**src/rtl/data_stack.sv**
```systemverilog
// -----------------------------------------------------------------------------
// data_stack
//   LIFO data stack acting as the responder end of a stack CPU's push/pop
//   interface. Pushes complete in one cycle; pops return the word over a
//   valid/ready response channel. Tracks depth and raises sticky
//   overflow/underflow flags. The stack keeps operating after either flag sets.
//
// Parameters
//   WIDTH   data word width
//   DEPTH   number of entries (power of 2, >= 2)
//   AW      pointer width, derived from DEPTH
//
// Ports
//   clk        rising-edge clock
//   rst_n      asynchronous active-low reset
//   req_valid  request present
//   req_ready  stack can accept a request (only in IDLE)
//   req_push   1 = push req_data, 0 = pop
//   req_data   push operand
//   rsp_valid  popped word valid
//   rsp_ready  core accepts popped word
//   rsp_data   popped word (0 on an underflowing pop)
//   depth      current entry count, 0..DEPTH
//   overflow   sticky: push attempted while full
//   underflow  sticky: pop attempted while empty
//   tos / nos  top / next-on-stack peek (only with DSTACK_PEEK_EN defined)
//
// Configuration macro
//   DSTACK_PEEK_EN  adds the combinational tos/nos peek ports.
// -----------------------------------------------------------------------------
module data_stack #(
    parameter  int WIDTH = 16,
    parameter  int DEPTH = 16,
    localparam int AW    = $clog2(DEPTH)
) (
    input  logic             clk,
    input  logic             rst_n,
    input  logic             req_valid,
    output logic             req_ready,
    input  logic             req_push,
    input  logic [WIDTH-1:0] req_data,
    output logic             rsp_valid,
    input  logic             rsp_ready,
    output logic [WIDTH-1:0] rsp_data,
    output logic [AW:0]      depth,
    output logic             overflow,
    output logic             underflow
`ifdef DSTACK_PEEK_EN
    ,
    output logic [WIDTH-1:0] tos,
    output logic [WIDTH-1:0] nos
`endif
);

    typedef enum logic {
        IDLE,
        RESP
    } state_e;

    localparam logic [AW:0] DEPTH_W = (AW+1)'(DEPTH);

    state_e             state_q, state_d;
    logic [AW:0]        depth_q, depth_d;
    logic [WIDTH-1:0]   rsp_data_q, rsp_data_d;
    logic               ovf_q, ovf_d;
    logic               unf_q, unf_d;

    // Storage is deliberately not reset; depth alone defines what is valid.
    logic [WIDTH-1:0]   mem_q [DEPTH];
    logic               mem_we;

    logic               full;
    logic               empty;
    logic               push_acc;
    logic               pop_acc;
    logic [AW-1:0]      wr_idx;
    logic [AW-1:0]      top_idx;

    assign full     = (depth_q == DEPTH_W);
    assign empty    = (depth_q == '0);
    assign push_acc = req_valid && req_ready && req_push;
    assign pop_acc  = req_valid && req_ready && !req_push;

    // Low AW bits of depth wrap DEPTH to 0, so subtracting 1 in AW bits still
    // yields DEPTH-1 when the stack is full.
    assign wr_idx  = depth_q[AW-1:0];
    assign top_idx = depth_q[AW-1:0] - AW'(1);

    always_comb begin
        state_d    = state_q;
        depth_d    = depth_q;
        rsp_data_d = rsp_data_q;
        ovf_d      = ovf_q;
        unf_d      = unf_q;
        mem_we     = 1'b0;
        req_ready  = (state_q == IDLE);
        rsp_valid  = (state_q == RESP);

        case (state_q)
            IDLE: begin
                if (push_acc) begin
                    if (full) begin
                        ovf_d = 1'b1;
                    end else begin
                        mem_we  = 1'b1;
                        depth_d = depth_q + (AW+1)'(1);
                    end
                end else if (pop_acc) begin
                    state_d = RESP;
                    if (empty) begin
                        rsp_data_d = '0;
                        unf_d      = 1'b1;
                    end else begin
                        rsp_data_d = mem_q[top_idx];
                        depth_d    = depth_q - (AW+1)'(1);
                    end
                end
            end
            RESP: begin
                if (rsp_ready) begin
                    state_d = IDLE;
                end
            end
            default: state_d = IDLE;
        endcase
    end

    always_ff @(posedge clk or negedge rst_n) begin
        if (!rst_n) begin
            state_q    <= IDLE;
            depth_q    <= '0;
            rsp_data_q <= '0;
            ovf_q      <= 1'b0;
            unf_q      <= 1'b0;
        end else begin
            state_q    <= state_d;
            depth_q    <= depth_d;
            rsp_data_q <= rsp_data_d;
            ovf_q      <= ovf_d;
            unf_q      <= unf_d;
        end
    end

    always_ff @(posedge clk) begin
        if (mem_we) begin
            mem_q[wr_idx] <= req_data;
        end
    end

    assign rsp_data  = rsp_data_q;
    assign depth     = depth_q;
    assign overflow  = ovf_q;
    assign underflow = unf_q;

`ifdef DSTACK_PEEK_EN
    logic [AW-1:0] nos_idx;
    assign nos_idx = depth_q[AW-1:0] - AW'(2);
    assign tos = (depth_q >= (AW+1)'(1)) ? mem_q[top_idx] : '0;
    assign nos = (depth_q >= (AW+1)'(2)) ? mem_q[nos_idx] : '0;
`endif

endmodule

```
**config.mk**
```make
export PLATFORM = ihp-sg13g2
export DESIGN_NAME = data_stack
export DESIGN_NICKNAME = d
export VERILOG_FILES = /design/src/rtl/data_stack.sv
export SDC_FILE = /design/constraint.sdc
export NUM_CORES = 1
export LEC_CHECK = 0
export BUFFER_PORTS_ARGS = -buffer_cell sg13g2_buf_2
export CAP_MARGIN = 20
export CORE_MARGIN = 20
export CORE_UTILIZATION = 67
export CTS_BUF_LIST = sg13g2_buf_2 sg13g2_buf_4 sg13g2_buf_8
export DETAILED_ROUTE_END_ITERATION = 7
export GPL_TIMING_DRIVEN = 0
export PLACE_DENSITY = 0.89
export SLEW_MARGIN = 20
export SYNTH_ARGS = -nofsm -noshare
export SYNTH_HDL_FRONTEND = slang
export SYNTH_SLANG_ARGS = --single-unit
```
**constraint.sdc**
```tcl
create_clock -name clk -period 3.5 [get_ports clk]
set_input_delay 0.7 -clock clk [delete_from_list [all_inputs] [get_ports clk]]
set_output_delay 0.7 -clock clk [all_outputs]
set_load 0.01 [all_outputs]
```
==> results.toml, run 1 <==
[outcome]
status = "finished, final reports clean"

[global_routing]
antenna_found_initial = 0
grt_pass1_wl_mm = 68.3
grtUsageTotal = 0.118
grt_pass1_vias = 8400
overflow = 0
grt_max_degree = 9

[sta]
tns_ns = 0
slew_viol_final = 0
period_share = 0.647
finalSetupViolations = 0
period_minus_slack_ns = 2.26
fmax_mhz = 442
fanout_violations = 0
slew_headroom = 0.774
worstMarginPinSlew_ns = 0.566
rsz0062_at_grt = "false"
hold_viol_final = 0
skew_ns = 0.00744

[setup_path]
crit_path_end_kind = "register"
path_class = "reg2reg"
critPathMostFrequentCell = "buf_1"
critPathSlowestCell = "buf_1"
critical_path.cell_chain = "buf_8 > buf_1 > nand2_1 > nor4_1 > buf_2 > buf_1 > buf_2 > buf_1 > mux2_1"
path_max_fanout = 8
slowest_delay_ns = 0.33
worstSetupStartpointType = "register"
critPathRequiredTime_ns = 3.66
cp_data_arrival_time_ns = 2.43

[layout]
nets = 1256
n_antenna_cell = 0
final_cell_area_um2 = 27800
drive_gt1_frac = 0.126
syn_to_final_growth_pct = 15.3
final_core_util = 0.793

[detailed_routing]
postRouteAntennaNets = 0
wl_mm = 46.4
drt_first_pass_iters = 4
drtIter0Drc = 479
via_per_inst = 6.30
drc = 0
wire_per_inst_um = 37.5
vias = 7794

[logic_synthesis]
synth_top_cell_by_area = "dfrbpq_1"
syn-cell-area_um2 = 24100
post-synth-top-count-cell = "mux2_1"
synth_area_leaders = "dfrbpq_1 (57%), mux2_1 (21%), mux4_1 (10%), buf_16 (2.3%), buf_8 (1.7%)"
synthTopCellsByCount = "mux2_1 (282), dfrbpq_1 (280), mux4_1 (64)"
synth_flop_cell = "dfrbpq_1"
ys_ff_latch = 280
syn_area_per_cell_um2 = 28.6
syn_inst = 845
yosysSeqAreaShare = 0.568
ys_warn_count = 1
yosysUniqueCellTypes = 33
netlist.area_leader.share = 0.568

[cts]
clk_latency_ns = 0.28
cts_buffers = 44
path_clk_slew_ns = 0.04
clockBufferDepth = 3
cts-root-buf = "buf_8"
cts_tree = "built"
cts_resized = 0
postCtsSetupRepairBufs = 0
clkSinkCount = 280
hold_buffers = 0
h-tree-depth = 3

[power]
worst_ir_drop_vdd_mv = 7.14
powerDensity_nw_per_um2 = 427
leakagePower_nw = 677

[placed_design]
dpl.hpwl_mm = 35.5
io_buffers = 28
place_area_um2 = 26700
gp_congestion = 0.474

[floorplanning]
die_w_um = 230
die_area_um2 = 52800
initial_core_util = 0.687
ioPinCount = 46
dieHeight_um = 230
fp.coreArea_um2 = 35100
taps = 0
rows = 49

[flow_run]
drv_cap = 0

[hold_path]
hold_class = "reg2reg"
[worst max-delay path, delay by kind of cell, from the launching register on]
kind	cells	cell delay (ns)
flops	1	0.25
mux	1	0.24
buf+inv	6	1.29
simple gates	2	0.35
[cell families (layout without fill, tap and decap cells)]
kind of cell    Yosys count  in the layout  share of synthesized area
mux                     351            351                      0.317
compound gates           29             29                     0.0119
flops                   280            280                      0.568
simple gates             69             69                     0.0266
other cells               1            256                   0.000301
buf+inv                 106            244                     0.0704
xor+xnor                  9              9                    0.00541
[layer usage]
metal | GRT usage | wire [um] | up-vias | part of all wire
Metal1 | - | - | 3888 | -
Metal2 | 0.289 | 24100 | 3728 | 0.52
Metal3 | 0.192 | 21100 | 178 | 0.45
Metal4 | 0.000167 | 1150 | 0 | 0.025
Metal5 | 0 | 0 | - | 0
[cells in the final DEF, fill, tap and decap left out, drive strengths merged]
cell type      n
dfrbpq       280
or2            1
a22oi         10
nor4           1
mux2         287
xnor2          5
tiehi        256
or4            1
inv           12
dlygate4sd2   10
nand3b         1
nand3         11
mux4          64
o21ai         13
a21o           2
nand2         16
nor2          17
nand4          1
buf          222
nor3           7
and2           2
xor2           4
nand2b         9
nor2b          2
a21oi          4
[power by group]
part / switching [mW] / internal (mW)
Sequential: 0.476 / 6.18
Combinational: 1.34 / 2.06
Clock: 0.804 / 1.03
Total: 2.62 / 9.27
[through the flow]
step / power (mW) / std cells / hold slack [ns] / setup slack, ns
global route: 12.3 / 1238 / 0.317 / 1.10
global placement: 9.76 / 1128 / 0.273 / 1.41
CTS: 11.8 / 1238 / 0.301 / 1.26
finish: 11.9 / 1238 / 0.299 / 1.24
detailed placement: 10.0 / 1189 / 0.292 / 1.06
floorplan: 9.07 / 1100 / 0.291 / 1.77
[state kept, by name (all words and copies together), names as in the netlist]
signal / flops
depth: 5
rsp_data: 16
overflow: 1
underflow: 1
rsp_valid: 1
mem_q: 256
[layout make-up]
class,count,area [um^2]
Clock buffer,49,1160
Inverter,12,65.3
Fill cell,1199,7280
Multi-Input combinational cell,458,8720
Sequential cell,280,13700
Tie cell,256,1860
Timing Repair Buffer,89,697
Buffer,94,1630
[path summary, 6_finish.rpt]
path | start | to | slack, ns | cells past startpoint
max | depth[2] | mem_q[15][10] | 1.24 | 9
min | overflow | overflow | 0.30 | 1
max reg2reg | depth[2] | mem_q[15][10] | 1.24 | 9
min reg2reg | overflow | overflow | 0.30 | 1
max in group asynchronous | rst_n | rsp_data[11] | 2.05 | 4
min in group asynchronous | rst_n | overflow | 0.85 | 2
Note: power is estimated with default switching activity, not from simulation.
==> run 2, diff against run 1 <==
--- a/config.mk
+++ b/config.mk
@@ -8,11 +8,11 @@
 export BUFFER_PORTS_ARGS = -buffer_cell sg13g2_buf_2
 export CAP_MARGIN = 20
 export CORE_MARGIN = 20
-export CORE_UTILIZATION = 67
+export CORE_UTILIZATION = 56
 export CTS_BUF_LIST = sg13g2_buf_2 sg13g2_buf_4 sg13g2_buf_8
 export DETAILED_ROUTE_END_ITERATION = 7
 export GPL_TIMING_DRIVEN = 0
-export PLACE_DENSITY = 0.89
+export PLACE_DENSITY = 0.79
 export SLEW_MARGIN = 20
 export SYNTH_ARGS = -nofsm -noshare
 export SYNTH_HDL_FRONTEND = slang
==> constraint.sdc (replaced) <==
create_clock -name clk -period 1.9 [get_ports clk]
set_input_delay 0.38 -clock clk [delete_from_list [all_inputs] [get_ports clk]]
set_output_delay 0.38 -clock clk [all_outputs]
set_load 0.01 [all_outputs]
==> results.toml, run 2 (synthesized netlist as in run 1, its figures left out) <==
[setup_path]
reg2reg_from = "depth[0]"
path_buf_inv = 5
crit_path_end_kind = "register"
path_class = "reg2reg"
cp_data_arrival_time_ns = 1.98
critical_path.cell_chain = "buf_16 > buf_2 > buf_2 > buf_1 > buf_2 > mux4_1 > mux2_1 > a22oi_1 > o21ai_1"
r2r_cells = 9
worstSetupStartpointType = "register"
critPathRequiredTime_ns = 2.06
critPathMostFrequentCell = "buf_2"
r2r-end = "rsp_data[1]"
critPathSlowestCell = "buf_2"
critPathTopFamily = "buffers and inverters"
path_max_fanout = 8
slowest_delay_ns = 0.26
ff2ff_setup_slack_ns = 0.07

[floorplanning]
ioPinCount = 46
initial_core_util = 0.570
rows = 54
dieHeight_um = 248
die_w_um = 248
fp.coreArea_um2 = 42300
die_area_um2 = 61300
taps = 0

[power]
leakagePower_nw = 1100
powerDensity_nw_per_um2 = 784
p_total_mw = 21.9
worst_ir_drop_vdd_mv = 6.58

[detailed_routing]
postRouteAntennaNets = 0
drt_first_pass_iters = 4
wl_mm = 46.2
via_per_inst = 6.07
vias = 7509
drtIter0Drc = 355
drc = 0
wire_per_inst_um = 37.3

[sta]
fanout_violations = 0
slew_headroom = 0.796
period_share = 0.962
finalSetupViolations = 0
worstMarginPinSlew_ns = 0.512
hold_viol_final = 0
skew_ns = 0.0120
rsz0062_at_grt = "false"
fmax_mhz = 547
period_minus_slack_ns = 1.83
slew_viol_final = 0
tns_ns = 0
setup_ws_ns = 0.0730
fin_hold_ws_ns = 0.242

[layout]
drive_gt1_frac = 0.140
num-fill-cells = 1893
largest_reg_flops = 256
final_common_cell = "mux2_1"
nets = 1256
layout_common_cells = "mux2_1 (282), dfrbpq_1 (280), tiehi (256), buf_1 (66), buf_8 (66)"
final_cell_area_um2 = 27900
syn_to_final_growth_pct = 15.6
top_register = "mem_q"
final_core_util = 0.659
n_antenna_cell = 0
final_cells = 1238

[cts]
clockBufferDepth = 3
cts_buffers = 44
cts_tree = "built"
path_clk_slew_ns = 0.03
clk_latency_ns = 0.29
h-tree-depth = 3
hold_buffers = 0
clkSinkCount = 280
cts-root-buf = "buf_8"

[outcome]
status = "finished, final reports clean"

[placed_design]
dpl.hpwl_mm = 35.6
gp_congestion = 0.476
place_area_um2 = 26700
place_inst = 1189
pre_cts_ws_ns = -0.357
io_buffers = 28

[global_routing]
grt_pass1_vias = 8320
overflow = 0
grt_max_degree = 9
antenna_found_initial = 0
grt_pass1_wl_mm = 67.3
grtUsageTotal = 0.0995

[hold_path]
min_from = "rsp_ready"
whs_endpoint = "rsp_valid"
hold_class = "in2reg"
timing.hold.worst_path_depth = 2

[flow_run]
drv_cap = 0
## run 2: changes by cell type in the layout (fill, tap and decap cells not counted)
cell	before	now
buf_1	82	66
nand2_2	0	1
buf_2	47	59
buf_4	15	19
nand2_1	16	15
## run 2: how the worst max path moves through the flow
stage                    from             to  slack, ns  depth (start not counted)
floorplan           req_valid  mem_q[13][10]       0.49                          8
global placement    req_valid    rsp_data[5]       0.09                          7
detailed placement   depth[1]    rsp_data[5]      -0.36                          9
CTS                  depth[0]    rsp_data[5]       0.01                          9
global route         depth[0]    rsp_data[5]      0.001                          9
finish               depth[0]    rsp_data[1]       0.07                          9
## run 2: layer usage
layer	track usage	up-vias	part of all wire	wire length (um)
Metal1	-	3890	-	-
Metal2	0.234	3530	0.51	23500
Metal3	0.169	89	0.47	21800
Metal4	0.00178	0	0.019	877
Metal5	0	-	0	0
## run 2: final cells by class
class,count,area [um^2],area share
repair buffers,89,748,0.0268
inverters,12,65.3,0.00234
tie cells,256,1860,0.0666
clock buffers,49,1160,0.0414
flip-flops and latches,280,13700,0.492
multi-input cells,458,8720,0.313
plain buffers,94,1630,0.0585
## run 2: power by group
| part | internal [mW] | switching [mW] |
|---|---|---|
| logic | 3.80 | 2.48 |
| clock network | 1.90 | 1.47 |
| registers | 11.4 | 0.847 |
## run 2: timing repair
item                       CTS  global route
setup buffers                0             0
setup endpoints to repair   24            43
cloned                       0             0
gates resized for setup     11            10
==> run 3, diff against run 2 <==
--- a/config.mk
+++ b/config.mk
@@ -12,7 +12,7 @@
 export CTS_BUF_LIST = sg13g2_buf_2 sg13g2_buf_4 sg13g2_buf_8
 export DETAILED_ROUTE_END_ITERATION = 7
 export GPL_TIMING_DRIVEN = 0
-export PLACE_DENSITY = 0.79
+export PLACE_DENSITY = 0.91
 export SLEW_MARGIN = 20
 export SYNTH_ARGS = -nofsm -noshare
 export SYNTH_HDL_FRONTEND = slang
==> results.toml, run 3 (synthesized netlist as in run 1, its figures left out) <==
[outcome]
status = "finished, final reports clean"

[floorplanning]
dieHeight_um = 248
ioPinCount = 46
taps = 0
die_area_um2 = 61300
fp.coreArea_um2 = 42300
die_w_um = 248
initial_core_util = 0.570
rows = 54

[global_routing]
overflow = 0
grt_max_degree = 9
antenna_found_initial = 0
grt_pass1_wl_mm = 70.6
grt_pass1_vias = 8406
grtUsageTotal = 0.104

[layout]
drive_gt1_frac = 0.141
top_register = "mem_q"
num-fill-cells = 1774
largest_reg_flops = 256
multi_input_area_um2 = 8720
n_antenna_cell = 0
final_cell_area_um2 = 27900
layout_common_cells = "mux2_1 (282), dfrbpq_1 (280), tiehi (256), buf_8 (66), buf_2 (65)"
nets = 1255
regArea_um2 = 13700
syn_to_final_growth_pct = 15.5
final_common_cell = "mux2_1"
final_core_util = 0.659

[detailed_routing]
wl_mm = 48.7
wire_per_inst_um = 39.3
postRouteAntennaNets = 0
drt_first_pass_iters = 4
drc = 0
drtIter0Drc = 548
via_per_inst = 6.43
vias = 7956

[sta]
finalSetupViolations = 0
fin_hold_ws_ns = 0.257
worstMarginPinSlew_ns = 0.520
period_share = 0.970
period_minus_slack_ns = 1.84
rsz0062_at_grt = "false"
fanout_violations = 0
hold_viol_final = 0
fmax_mhz = 543
slew_headroom = 0.793
slew_viol_final = 0
tns_ns = 0
skew_ns = 0.0105

[cts]
path_clk_slew_ns = 0.03
cts_tree = "built"
postCtsSetupRepairBufs = 0
cts_resized = 11
clkSinkCount = 280
cts-root-buf = "buf_8"
cts_buffers = 44
clockBufferDepth = 3
clk_latency_ns = 0.29
hold_buffers = 0
h-tree-depth = 3

[setup_path]
r2r-end = "rsp_data[1]"
path_buf_inv = 5
path_class = "reg2reg"
cp_data_arrival_time_ns = 2.00
slowest_delay_ns = 0.30
critPathMostFrequentCell = "buf_2"
critPathSlowestCell = "mux4_1"
crit_path_end_kind = "register"
worstSetupStartpointType = "register"
critical_path.cell_chain = "buf_4 > buf_2 > buf_2 > buf_4 > buf_2 > mux4_1 > mux2_1 > a22oi_1 > o21ai_1"
reg2reg_from = "depth[1]"
critPathRequiredTime_ns = 2.06
path_max_fanout = 8
r2r_cells = 9
ff2ff_setup_slack_ns = 0.06
critPathTopFamily = "buffers and inverters"

[power]
leakagePower_nw = 1120
worst_ir_drop_vdd_mv = 7.82
powerDensity_nw_per_um2 = 789

[placed_design]
place_area_um2 = 26700
dpl.hpwl_mm = 36.2
io_buffers = 28
gp_congestion = 0.467

[hold_path]
timing.hold.worst_path_depth = 2
whs_endpoint = "rsp_valid"
hold_class = "in2reg"
min_from = "rsp_ready"

[flow_run]
drv_cap = 0
run 3: changes by cell type in the layout (fill, tap and decap cells not counted):
cell	change
buf_2	+6
buf_1	-4
nand2_2	-1
buf_4	-3
nand2_1	+1
run 3: metrics by stage:
stage / setup WS, ns / power [mW] / cells
5_1_grt: 0.00522 / 22.6 / 1237
4_1_cts: 0.0190 / 21.9 / 1237
3_3_place_gp: 0.128 / 18.0 / 1128
6_report: 0.0572 / 22.0 / 1237
2_1_floorplan: 0.493 / 16.7 / 1100
3_5_place_dp: -0.323 / 18.5 / 1188
run 3: where the power goes:
| part | internal (mW) | switching, mW | total (mW) |
|---|---|---|---|
| Sequential | 11.4 | 0.901 | 12.3 |
| Combinational | 3.79 | 2.53 | 6.32 |
| Clock | 1.90 | 1.48 | 3.38 |
run 3: final cells by class:
cell class              instances  area share
inverters                      12     0.00234
flip-flops and latches        280       0.492
repair buffers                 88      0.0262
clock buffers                  49      0.0415
tie cells                     256      0.0667
multi-input cells             458       0.313
plain buffers                  94      0.0586
run 3: worst reg2reg max path, delay by kind of cell (launching register included):
| kind | cells | stage delay (ns) |
|---|---|---|
| DFF | 1 | 0.19 |
| AOI/OAI and AO/OA | 2 | 0.18 |
| buffers and inverters | 5 | 0.93 |
| muxes | 2 | 0.42 |
run 3: worst max path at each step:
stage / slack (ns) / start / cells past startpoint / to
finish: 0.06 / depth[1] / 9 / rsp_data[1]
global route: 0.005 / depth[1] / 9 / rsp_data[1]
CTS: 0.02 / depth[0] / 9 / rsp_data[9]
detailed placement: -0.32 / depth[1] / 9 / rsp_data[14]
global placement: 0.13 / req_valid / 7 / rsp_data[8]
floorplan: 0.49 / req_valid / 8 / mem_q[13][10]
run 3: per-layer routing:
layer   up-vias  global-route usage  wire, um
Metal1     3882                   -         -
Metal2     3865               0.270     26400
Metal3      209               0.154     20500
Metal4        0             0.00619      1810
Metal5        -                   0         0
